--- src/rtl/conv_addr_gen.sv ---
// Convolution address sequencer. It walks kernel, output row/col and kernel taps, emitting one
// (in_addr, wt_addr) beat per MAC. Define CONV_ADDR_GEN_ABORT_EN to let a falling start abort a run.
module conv_addr_gen #(
    parameter int AWIDTH = 16
) (
    input  logic              clk,
    input  logic              reset_n,
    input  logic              start,
    input  logic [2:0]        kern_cols,
    input  logic [7:0]        cols,
    input  logic [2:0]        kerns,
    input  logic [7:0]        stride,
    input  logic              kern_addr_mode,
    input  logic [7:0]        result_cols,
    output logic              done,
    output logic              addr_valid,
    input  logic              addr_ready,
    output logic [AWIDTH-1:0] in_addr,
    output logic [AWIDTH-1:0] wt_addr,
    output logic [2:0]        kern_idx,
    output logic              win_last,
    output logic              run_last
);

    typedef enum logic [1:0] {IDLE, RUN, DONE} state_t;

    localparam logic [AWIDTH-1:0] ONE = AWIDTH'(1);

    state_t state, state_nxt;

    logic start_q, rise, accept, abort, fire, empty_cfg;
    logic load, advance, finish;

    logic [2:0]        cfg_k, cfg_n;
    logic [7:0]        cfg_w, cfg_s, cfg_r;
    logic              cfg_mode;
    logic [AWIDTH-1:0] row_step;
    logic [15:0]       step_prod;

    logic [2:0]        kx, ky;
    logic [7:0]        col, row;
    logic [AWIDTH-1:0] row_base, col_base, tap_base, kern_base;

    logic [2:0]        kx_nxt, ky_nxt, kern_nxt;
    logic [7:0]        col_nxt, row_nxt;
    logic [AWIDTH-1:0] row_base_nxt, col_base_nxt, tap_base_nxt, kern_base_nxt;
    logic [AWIDTH-1:0] in_nxt, wt_nxt;
    logic              win_last_nxt, run_last_nxt;

    assign rise      = start & ~start_q;
    assign accept    = rise && (state != RUN);
    assign fire      = addr_valid & addr_ready;
    assign empty_cfg = (kern_cols == 3'd0) || (kerns == 3'd0) || (result_cols == 8'd0);

    // Row step S*W is formed once per run from the configuration, never per beat.
    assign step_prod = 16'(stride) * 16'(cols);

`ifdef CONV_ADDR_GEN_ABORT_EN
    assign abort = (state == RUN) && start_q && !start;
`else
    assign abort = 1'b0;
`endif

    always_comb begin
        // NOTE: every signal driven here gets a default first, so no path can infer a latch.
        state_nxt = state;
        load      = 1'b0;
        advance   = 1'b0;
        finish    = 1'b0;
        case (state)
            IDLE, DONE: begin
                if (rise) begin
                    state_nxt = empty_cfg ? DONE : RUN;
                    load      = !empty_cfg;
                end
            end
            RUN: begin
                if (abort) begin
                    state_nxt = IDLE;
                end else if (fire) begin
                    if (run_last) begin
                        state_nxt = DONE;
                        finish    = 1'b1;
                    end else begin
                        advance = 1'b1;
                    end
                end
            end
            default: state_nxt = IDLE;
        endcase
    end

    // Next beat: taps advance linearly, window/row/kernel steps reload from the base accumulators.
    always_comb begin
        kx_nxt        = kx + 3'd1;
        ky_nxt        = ky;
        col_nxt       = col;
        row_nxt       = row;
        kern_nxt      = kern_idx;
        row_base_nxt  = row_base;
        col_base_nxt  = col_base;
        tap_base_nxt  = tap_base;
        kern_base_nxt = kern_base;
        in_nxt        = in_addr + ONE;
        wt_nxt        = wt_addr + ONE;
        if (kx == cfg_k - 3'd1) begin
            kx_nxt = '0;
            if (ky != cfg_k - 3'd1) begin
                ky_nxt       = ky + 3'd1;
                tap_base_nxt = tap_base + AWIDTH'(cfg_w);
                in_nxt       = tap_base_nxt;
            end else begin
                ky_nxt = '0;
                wt_nxt = kern_base;
                if (col != cfg_r - 8'd1) begin
                    col_nxt      = col + 8'd1;
                    col_base_nxt = col_base + AWIDTH'(cfg_s);
                end else begin
                    col_nxt = '0;
                    if (row != cfg_r - 8'd1) begin
                        row_nxt      = row + 8'd1;
                        row_base_nxt = row_base + row_step;
                    end else begin
                        row_nxt      = '0;
                        kern_nxt     = kern_idx + 3'd1;
                        row_base_nxt = '0;
                        // Linear weights: the next kernel starts right after the last tap.
                        if (!cfg_mode) begin
                            kern_base_nxt = wt_addr + ONE;
                            wt_nxt        = kern_base_nxt;
                        end
                    end
                    col_base_nxt = row_base_nxt;
                end
                tap_base_nxt = col_base_nxt;
                in_nxt       = col_base_nxt;
            end
        end
        win_last_nxt = (kx_nxt == cfg_k - 3'd1) && (ky_nxt == cfg_k - 3'd1);
        run_last_nxt = win_last_nxt && (col_nxt == cfg_r - 8'd1) &&
                       (row_nxt == cfg_r - 8'd1) && (kern_nxt == cfg_n - 3'd1);
    end

    always_ff @(posedge clk or negedge reset_n) begin
        if (!reset_n) begin
            state      <= IDLE;
            start_q    <= 1'b0;
            cfg_k      <= '0;
            cfg_n      <= '0;
            cfg_w      <= '0;
            cfg_s      <= '0;
            cfg_r      <= '0;
            cfg_mode   <= 1'b0;
            row_step   <= '0;
            kx         <= '0;
            ky         <= '0;
            col        <= '0;
            row        <= '0;
            row_base   <= '0;
            col_base   <= '0;
            tap_base   <= '0;
            kern_base  <= '0;
            done       <= 1'b0;
            addr_valid <= 1'b0;
            in_addr    <= '0;
            wt_addr    <= '0;
            kern_idx   <= '0;
            win_last   <= 1'b0;
            run_last   <= 1'b0;
        end else begin
            // NOTE: non-blocking assignments so every flop samples the pre-edge values.
            state   <= state_nxt;
            start_q <= start;
            if (accept) begin
                cfg_k    <= kern_cols;
                cfg_n    <= kerns;
                cfg_w    <= cols;
                cfg_s    <= stride;
                cfg_r    <= result_cols;
                cfg_mode <= kern_addr_mode;
                row_step <= AWIDTH'(step_prod);
            end
            if (load) begin
                addr_valid <= 1'b1;
                kx         <= '0;
                ky         <= '0;
                col        <= '0;
                row        <= '0;
                row_base   <= '0;
                col_base   <= '0;
                tap_base   <= '0;
                kern_base  <= '0;
                in_addr    <= '0;
                wt_addr    <= '0;
                kern_idx   <= '0;
                // First-beat flags come straight from the inputs being latched this edge.
                win_last   <= (kern_cols == 3'd1);
                run_last   <= (kern_cols == 3'd1) && (result_cols == 8'd1) && (kerns == 3'd1);
            end else if (advance) begin
                kx        <= kx_nxt;
                ky        <= ky_nxt;
                col       <= col_nxt;
                row       <= row_nxt;
                row_base  <= row_base_nxt;
                col_base  <= col_base_nxt;
                tap_base  <= tap_base_nxt;
                kern_base <= kern_base_nxt;
                in_addr   <= in_nxt;
                wt_addr   <= wt_nxt;
                kern_idx  <= kern_nxt;
                win_last  <= win_last_nxt;
                run_last  <= run_last_nxt;
            end else if (finish || abort) begin
                addr_valid <= 1'b0;
            end
            if (load) begin
                done <= 1'b0;
            end else if (finish || (accept && empty_cfg)) begin
                done <= 1'b1;
            end
        end
    end

endmodule

--- config.mk ---
export PLATFORM = asap7
export DESIGN_NAME = conv_addr_gen
export DESIGN_NICKNAME = d
export VERILOG_FILES = /design/src/rtl/conv_addr_gen.sv
export SDC_FILE = /design/constraint.sdc
export NUM_CORES = 1
export LEC_CHECK = 0
export BUFFER_PORTS_ARGS = -buffer_cell BUFx2_ASAP7_75t_R
export CAP_MARGIN = 10
export CORE_MARGIN = 2
export CORE_UTILIZATION = 50
export CORNER = BC
export CTS_CLUSTER_DIAMETER = 40
export DETAILED_ROUTE_END_ITERATION = 10
export PLACE_DENSITY = 0.79
export SETUP_SLACK_MARGIN = 10.0
export SYNTH_ARGS = -nofsm -noshare
export SYNTH_HDL_FRONTEND = slang
export SYNTH_SLANG_ARGS = --single-unit
--- constraint.sdc ---
# times in ps, capacitances in fF
create_clock -name clk -period 630 [get_ports clk]
set_clock_uncertainty 5 [all_clocks]
set_input_delay 157.5 -clock clk [delete_from_list [all_inputs] [get_ports clk]]
set_output_delay 157.5 -clock clk [all_outputs]
set_load 1 [all_outputs]
==> results of run 1 <==
critical path: stages:
cell	delay, ps
BUFx2	18
AND2x2	20
FAx1	17
INVx1	14
FAx1	48
XOR2x2	32
FAx1	52
INVx1	18
FAx1	20
MAJx2	25
MAJx2	22
MAJx2	21
MAJx2	24
OA21x2	19
OA21x2	17
OAI22x1	13
MAJx2	22
MAJx2	18
XOR2x2	24
AO21x1	13
per-layer routing:
metal / routed length, um / track usage, % / up-vias
M6: 0 / 0 / 0
M2: 1570 / 20.9 / 8114
M3: 1970 / 16.5 / 976
M1: - / - / 5229
M7: 0 / 0 / -
M5: 65 / 1.46 / 0
M4: 478 / 2.14 / 49
flip-flops by register name, indices dropped and copies added, names as in the netlist, 8 cells and up:
signal     count
cfg_r          8
cfg_s          8
cfg_w          8
col            8
col_base      16
in_addr       16
kern_base     16
row            8
row_base      16
row_step      16
tap_base      16
wt_addr       16
where the power goes:
group / leakage [nW] / internal (mW) / switching, mW / total [mW]
logic: 105 / 0.636 / 0.547 / 1.18
registers: 18.4 / 0.432 / 0.149 / 0.582
clock network: 4.42 / 0.169 / 0.186 / 0.355
logic make-up after synthesis:
| group | count (synthesis) | synth area share (%) |
|---|---|---|
| simple gates | 468 | 21.3 |
| compound gates | 368 | 19.8 |
| buf+inv | 278 | 7.45 |
| flops | 175 | 32.8 |
| xor+xnor | 144 | 11.4 |
| fa+ha+maj | 84 | 7.15 |
| other cells | 1 | 0.0216 |
layout make-up:
cell class                      count  share of cell area [%]
Tap cell                          146                    1.93
Inverter                          189                    3.75
Sequential cell                   175                    30.1
Multi-Input combinational cell   1064                    54.8
Tie cell                          175                    3.47
Clock buffer                       17                    1.53
Timing Repair Buffer               96                    3.39
Clock inverter                     15                    1.06
placed cells by master, fill, tap and decap left out, types with 5 or more instances in the layout:
| master | count |
|---|---|
| INVx1 | 189 |
| DFFASRHQNx1 | 175 |
| TIEHIx1 | 175 |
| AO21x1 | 151 |
| XNOR2x2 | 103 |
| AND2x2 | 102 |
| NOR2x1 | 79 |
| NAND2x1 | 72 |
| BUFx2 | 72 |
| OR3x1 | 57 |
| AND3x1 | 52 |
| OAI21x1 | 47 |
| FAx1 | 47 |
| OA21x2 | 45 |
| OR2x2 | 42 |
| XOR2x2 | 39 |
| MAJx2 | 37 |
| AO32x1 | 29 |
| OA211x2 | 23 |
| BUFx3 | 22 |
| AO221x1 | 18 |
| AND4x1 | 18 |
| OR4x1 | 18 |
| BUFx10 | 16 |
| AOI21x1 | 15 |
| OAI22x1 | 11 |
| AND5x1 | 9 |
| NAND3x1 | 7 |
| AOI22x1 | 7 |
| INVx5 | 6 |
| OR5x1 | 5 |
cell usage after synthesis, types with 5 or more instances:
library cell | n | area [um2]
NAND3x1 | 7 | 1.12
AND3x1 | 52 | 4.55
OA21x2 | 45 | 4.59
AO221x1 | 18 | 2.62
DFFASRHQNx1 | 175 | 66.3
AOI22x1 | 7 | 1.02
BUFx2 | 77 | 5.61
AO32x1 | 29 | 3.38
NOR2x1 | 79 | 6.91
AO21x1 | 151 | 13.2
OR5x1 | 5 | 0.583
NAND2x1 | 72 | 6.30
OA211x2 | 23 | 2.68
OAI21x1 | 47 | 5.48
MAJx2 | 37 | 4.86
AND2x2 | 103 | 9.01
AND5x1 | 9 | 1.05
AND4x1 | 18 | 1.84
FAx1 | 47 | 9.59
INVx1 | 189 | 8.27
XOR2x2 | 39 | 6.25
OR2x2 | 42 | 3.67
XNOR2x2 | 103 | 16.5
OR4x1 | 18 | 1.84
OR3x1 | 57 | 4.99
BUFx3 | 10 | 0.875
AOI21x1 | 15 | 1.75
OAI22x1 | 11 | 1.60
per-stage QoR:
| stage | util [%] | setup WS [ps] | TNS, ps | cell area [um2] |
|---|---|---|---|---|
| CTS | 55.8 | 58.0 | 0 | 220 |
| global route | 55.8 | 40.9 | 0 | 220 |
| detailed placement | 54.4 | -7.88 | -7.88 | 215 |
| floorplan | - | 10.7 | 0 | 210 |
| global placement | 54.4 | -2.93 | -2.93 | 215 |
| finish | 55.8 | 57.9 | 0 | 220 |
worst paths after layout:
kind	start	end	slack (ps)	cells past startpoint
max in group asynchronous	reset_n	done	401	2
max	stride[0]	row_step[14]	58	20
min in group asynchronous	reset_n	in_addr[13]	96	1
min reg2reg	tap_base[3]	tap_base[3]	34	1
min	tap_base[3]	tap_base[3]	34	1
max reg2reg	cfg_r[1]	wt_addr[3]	151	9
==> results.md, run 1 <==
- Pins Over Slew Limit: 0
- Die area: 581 um2
- Detail Route Antenna Nets: 0
- Dpl hpwl: 3100 um
- Worst path required time: a little under 700 ps
- Power density over cell area: 9620 nW/um2
- Final routed DRC violation total: 0
- Setup violations, final: 0
- Core area: about 400 um2
- Synth warnings: 1
- Sinks on Clock Net: roughly 180
- Number of global-route vias before repair: roughly 13000
- Syn_area_per_cell: 0.133 um2
- Startpoint Class: input port
- Clock root buffer: BUFx4
- Highest clock rate: approximately 1700 MHz
- TritonCTS Buffers: 17
- Antenna Cells: 0
- Area occupied by multi-input gates: 121 um2
- Worst Tran Pin Value: 210 ps
- Slew headroom: 34.4%
- GRT Overall Usage: 8.41%
- Worst skew pair latency: 71 ps
- Cell Rows: 73
- Hold Slack: 33.7 ps
- H-tree level count: 4
- Chip width: approximately 24 um
- DRT Pass-1 Iters: 4
- Hold_buf cts: 0
- WP data arrival: approximately 600 ps
- FF+latch area: 66.3 um2
- Port Buffer Count: between 70 and 80
- Initial Util: 51.2%
- Max cap viols: 0
- CTS tree: built
- Post-synthesis sequential area ratio: 32.8%
- GPL Wtd Cong: approximately 0.55
- Placed cell count: ~1800
- Leakage: about 130 nW
- Post-CTS setup repair buffer count: 0
- Drt first-iter violations: 442
- Fin. Hold Viols: 0
- Most used flip-flop cell after synthesis: DFFASRHQNx1
- I/O Pins: 74
- FILL cells: 1955
- Ratio of cells with drive above 1 in the final layout: between 30% and 40%
- Post-synth ARST share: between 90% and 100%
- Mapped Area: approximately 200 um2
- Via count: 14368
- Die Ht: 24.1 um
- Status: finished, final reports clean
- Peak VDD IR: 0.00350 V
- Critical Path Sink Type: flip-flop
- Global-route wire length before repair: 6530 um
- CTS clock-pin slew for the worst setup and hold paths: around 15 ps
- Nets: 1800
- Total power: 2.12 mW
- RSZ-0062 raised after global routing: no
- Crit-path max FO: 7
- Number of gates resized after cts: 0
- WL final: 4090 um
- Largest net degree at the start of global routing: 76
- Tcrit/Tclk final: 90.8%
- Post-route non-filler standard cell count: around 1900
- Wire per inst: 2.18 um
- Tmin final: 572 ps
- Syn Inst Count: 1518
- GRT overflow: 0
- Layout overhead on the synthesized area: 9.06%
- Kind of critical path: in2reg
- Synthesized flop and latch total: approximately 180
- HP Class: reg2reg
- Synth cell types: 45
- Worst-case clock buffer depth: 2
- Number of vias per cell: 7.65
(Power assumes the default switching activity.)
==> run 2: changes to the inputs <==
- CORE_UTILIZATION: 50 -> 45
- PLACE_DENSITY: 0.79 -> 0.71
- clock period: 630 -> 588 ps (I/O delays scaled with it)
==> run 2 against run 1 <==
Non-clock buffer count increased by 30. Sequential cell count unchanged. Die area increased by 9.2%. Register-to-register slack got worse by 40 ps. Design area increased by 1.2%. Hold slack improved by 0.059 ps. Clock power increased by 11%. Sequential share of layout area decreased by 0.36 points. Core utilization decreased by 5.0 points. Critical path type unchanged. Largest power group unchanged.
==> results.md, run 2 (synthesized netlist as in run 1, its figures left out) <==
- Sinks on Clock Net: 175
- Hold Slack: 33.8 ps
- CTS tree: built
- Detail Route Antenna Nets: 0
- Worst-case clock buffer depth: 2
- Global-route wire length before repair: 6590 um
- Power density over cell area: 10300 nW/um2
- Worst Tran Pin Value: 215 ps
- FILL cells: about 2200
- Worst path slowest cell: FAx1
- Ratio of cells with drive above 1 in the final layout: 32.3%
- Antenna Cells: 0
- Net Switching: 0.930 mW
- Nets: 1830
- WL final: 4140 um
- Status: finished, final reports clean
- Tmin final: 539 ps
- Final routed DRC violation total: 0
- RSZ-0062 raised after global routing: no
- Tcrit/Tclk final: 91.7%
- Worst skew pair latency: 71 ps
- Drt first-iter violations: ~400
- DP Area: between 200 and 250 um2
- Max cap viols: 0
- Number of gates resized after cts: 0
- Pins Over Slew Limit: 0
- CP bufs+invs: 4
- Fin. Hold Viols: 0
- H-tree level count: 4
- GRT overflow: 0
- Critical Path Sink Type: flip-flop
- Area occupied by multi-input gates: between 100 and 150 um2
- Post-CTS setup repair buffer count: 0
- Cells along the critical path: BUFx2 > AND2x4 > AND3x4 > FAx1 > XOR2x2 > FAx1 > INVx1 > FAx1 > INVx1 > FAx1 > MAJx2 > MAJx2 > MAJx2 > MAJx2 > BUFx3 > MAJx2 > OAI22x1 > MAJx2 > MAJx2 > XOR2x2 > AO21x1
- Commonest cells after routing, fill and taps aside: INVx1, DFFASRHQNx1, TIEHIx1, AO21x1, XNOR2x2
- Comb power frac: 56.2%
- Cell Rows: 77
- Wire per inst: ~2.2 um
- Peak VDD IR: ~0.0033 V
- Pint: 1.38 mW
- GRT Overall Usage: ~7.8%
- Slew headroom: 32.8%
- Number of global-route vias before repair: 12948
- Placed cell count: 1883
- Via count: 14328
- Commonest non-fill, non-tap cell in the layout: INVx1
- CP top delay family: adder cells
- Worst path required time: between 600 and 700 ps
- Startpoint Class: input port
- HP Class: reg2reg
- WP data arrival: 585 ps
- GPL Wtd Cong: 0.560
- Clock root buffer: BUFx4
- Most frequent CP cell: MAJx2
- Highest clock rate: 1850 MHz
- Reg power frac: 26.8%
- Initial Util: 46.0%
- Setup violations, final: 0
- DRT Pass-1 Iters: 4
- Hold_buf cts: 0
- Largest net degree at the start of global routing: 73
- Switching Fraction: between 40 and 50%
- Clock power share: 17.1%
- Fin area: 223 um2
- Core area: 439 um2
- I/O Pins: 74
- TritonCTS Buffers: 17
- Dpl hpwl: approximately 3200 um
- Total power: 2.31 mW
- Die Ht: 25.2 um
- Number of vias per cell: approximately 7.5
- Die area: about 630 um2
- Kind of critical path: in2reg
- Port Buffer Count: 73
- CTS clock-pin slew for the worst setup and hold paths: 12 ps
- Slowest Stage Delay on Critical Path: about 44 ps
- FF+latch area: 66.3 um2
- Layout overhead on the synthesized area: 10.4%
- Crit-path max FO: 7
- Leakage: 131 nW
- Post-route non-filler standard cell count: 1915
- Chip width: ~25 um
==> run 2: cell types whose count changed in the layout (fill, tap and decap cells not counted), moves of 3 or more <==
cell | before | now
AND2x2 | 102 | 98
AND2x4 | 2 | 6
BUFx3 | 22 | 52
INVx4 | 1 | 4
==> run 2: routing by layer <==
metal | routed length [um] | vias up | global-route usage [%]
M1 | - | 5288 | -
M2 | 1650 | 8183 | 19.3
M3 | 1990 | 789 | 15.3
M4 | 432 | 66 | 2.22
M5 | 67 | 2 | 1.62
M6 | 0 | 0 | 0
M7 | 0 | - | 0
==> run 2: cell type report <==
cell class / count / area share (%)
clock buffers: 22 / 1.91
inverters: 189 / 3.71
multi-input cells: 1064 / 54.3
repair buffers: 126 / 4.50
flip-flops and latches: 175 / 29.7
well taps: 154 / 2.01
tie cells: 175 / 3.43
clock inverters: 10 / 0.405
==> run 2: path summary, 6_finish.rpt <==
kind | startpoint | end | slack (ps) | cells after the start
hold reg to reg | kern_base[10] | kern_base[10] | 34 | 1
max in group asynchronous | reset_n | row[6] | 370 | 2
min in group asynchronous | reset_n | in_addr[13] | 86 | 1
hold / removal | kern_base[10] | kern_base[10] | 34 | 1
setup reg to reg | cfg_r[0] | wt_addr[5] | 112 | 9
setup / recovery | stride[1] | row_step[14] | 49 | 21
==> run 2: per-stage QoR <==
stage	TNS [ps]	setup WS, ps	util (%)
5_1_grt	0	33.0	50.8
3_5_place_dp	-24.4	-18.7	49.6
6_report	0	48.8	50.8
4_1_cts	0	49.7	50.8
3_3_place_gp	-13.3	-13.3	49.6
2_1_floorplan	-7.19	-7.19	-
==> run 2: worst reg2reg max path, stage delays in order, from the launching register on <==
cell         delay, ps
DFFASRHQNx1         85
AND5x2              47
AND2x2              23
XNOR2x2             28
XNOR2x2             27
OR4x1               75
OR3x1               85
OR2x2               41
OA211x2             27
AO221x1             23
==> run 2: power groups by stage <==
stage | combinational [mW] | sequential [mW] | clock (mW)
after floorplan | 1.21 | 0.559 | 0
after global placement | 1.28 | 0.622 | 0
after detailed placement | 1.30 | 0.624 | 0
after CTS | 1.30 | 0.617 | 0.399
after global routing | 1.35 | 0.626 | 0.414
final | 1.30 | 0.618 | 0.394
==> run 3: changes to the inputs <==
==> constraint.sdc (replaced) <==
# times in ps, capacitances in fF
create_clock -name clk -period 588 [get_ports clk]
set_clock_uncertainty 5 [all_clocks]
set_input_delay 29.4 -clock clk [delete_from_list [all_inputs] [get_ports clk]]
set_output_delay 29.4 -clock clk [all_outputs]
set_load 1 [all_outputs]
==> run 3 against run 2 <==
The run now ends with hold timing unresolved. Non-clock buffer count increased by 38. First-iteration DRC count increased by 14%. Die area unchanged. Cell count increased by 1.9%. Combinational power about the same. Clock power increased by 4%. Design area increased by 0.92%.
==> results.md, run 3 (synthesized netlist as in run 1, its figures left out) <==
- Setup violations, final: 0
- Detail Route Antenna Nets: 0
- Via count: 14589
- Number of global-route vias before repair: 13256
- Ratio of cells with drive above 1 in the final layout: between 30% and 40%
- Switching Fraction: 40.0%
- Total power: 2.32 mW
- Chip width: 25.2 um
- Worst Tran Pin Value: 215 ps
- Clock root buffer: BUFx4
- CTS clock-pin slew for the worst setup and hold paths: ~14 ps
- Worst-case clock buffer depth: 2
- Tcrit/Tclk final: roughly 83%
- TritonCTS Buffers: 17
- Drt first-iter violations: 451
- Max cap viols: 0
- Pint: 1.39 mW
- Die Ht: 25.2 um
- Initial Util: 46.0%
- M4 wire length: 409 um
- Dpl hpwl: about 3200 um
- WP data arrival: 529 ps
- I/O Pins: 74
- M2 wire length: 1730 um
- Slew headroom: approximately a third
- CTS tree: built
- Kind of critical path: in2reg
- Worst skew pair latency: between 60 and 70 ps
- FF+latch area: ~66 um2
- Clock power share: 17.7%
- Commonest cells after routing, fill and taps aside: INVx1, DFFASRHQNx1, TIEHIx1, BUFx2, AO21x1
- DRT Pass-1 Iters: 4
- Core area: 439 um2
- Comb power frac: approximately 55%
- Setup TNS: 0 ps
- Wire per inst: 2.19 um
- Peak VDD IR: 0.00315 V
- Area occupied by multi-input gates: between 100 and 150 um2
- Post-CTS setup repair buffer count: 0
- RSZ-0062 raised after global routing: no
- Layout overhead on the synthesized area: 11.4%
- HP Class: in2async
- Commonest non-fill, non-tap cell in the layout: INVx1
- Port Buffer Count: 73
- H-tree level count: 4
- Power density over cell area: 10300 nW/um2
- Crit-path max FO: 13
- GRT Overall Usage: between 8 and 9%
- GPL Wtd Cong: between 0.5 and 0.6
- Reg power frac: a little over a quarter
- Failing checks: hold timing
- WL final: 4270 um
- Fin. Hold Viols: 1
- Largest net degree at the start of global routing: 66
- Antenna Cells: 0
- Net Switching: 0.928 mW
- Die area: about 630 um2
- Worst path required time: approximately 630 ps
- M3 wire len: 2060 um
- Final routed DRC violation total: 0
- Tmin final: roughly 500 ps
- Cell Rows: 77
- FILL cells: 2269
- Hold Slack: -1.44 ps
- Status: complete, but fails checks
- Pins Over Slew Limit: 0
- Nets: 1868
- Startpoint Class: input port
- Global-route wire length before repair: between 6000 and 7000 um
- Highest clock rate: 2060 MHz
- Number of vias per cell: about 7.5
- Sinks on Clock Net: 175
- GRT overflow: 0
- Critical Path Sink Type: flip-flop
- Leakage: between 100 and 150 nW
run 3: stage by stage:
stage	cell area [um2]	setup WS [ps]	cells	util, %
after floorplan	210	79.3	1692	-
after global placement	213	58.7	1836	48.6
after detailed placement	213	51.7	1836	48.6
after CTS	225	108	1952	51.3
after global routing	225	92.2	1952	51.3
final	225	102	1952	51.3
run 3: final cells by class:
cell class	instances	share of cell area [%]
well taps	154	1.99
repair buffers	164	5.36
multi-input cells	1064	53.6
tie cells	175	3.40
clock buffers	26	2.18
flip-flops and latches	175	29.5
inverters	189	3.67
clock inverters	5	0.304
run 3: power by group through the flow:
| stage | clock (mW) | combinational [mW] | sequential, mW |
|---|---|---|---|
| after detailed placement | 0 | 1.25 | 0.631 |
| after floorplan | 0 | 1.21 | 0.559 |
| final | 0.411 | 1.29 | 0.626 |
| after global routing | 0.431 | 1.34 | 0.634 |
| after CTS | 0.417 | 1.29 | 0.624 |
| after global placement | 0 | 1.24 | 0.629 |
run 3: path summary, 6_finish.rpt:
kind                              start            to  slack, ps  depth (start not counted)
max in group asynchronous       reset_n   row_base[7]        486                          4
max                           stride[1]  row_step[14]        102                         22
min reg2reg                 tap_base[3]   tap_base[3]         34                          1
min in group clk           kern_cols[0]      win_last          5                          4
min                             reset_n    in_addr[4]         -1                          3
max reg2reg                    cfg_k[1]      run_last        113                         11
run 3: layer usage:
layer | global-route usage [%] | vias up | part of all wire (%)
M1 | - | 5364 | -
M2 | 20.1 | 8325 | 41
M3 | 15.8 | 834 | 48
M4 | 1.88 | 58 | 9.6
M5 | 1.57 | 4 | 1.6
M6 | 0 | 4 | 0
M7 | 0 | - | 0
run 3: critical path, cell delays in order:
cell and delay, ps:
BUFx2 10, BUFx2 25, AND2x2 24, AND3x1 24
FAx1 50, XOR2x2 31, FAx1 33, INVx1 14
FAx1 22, INVx1 16, FAx1 21, MAJx2 28
MAJx2 22, MAJx2 21, MAJx2 25, OA21x2 19
OA21x2 18, OAI22x1 14, MAJx2 24, MAJx2 17
XOR2x2 24, AO21x1 13
run 3: timing repair:
action                    4_1_cts  5_1_grt
hold endpoints to repair       88        0
hold buffers                   85        0
resized for setup               0        0
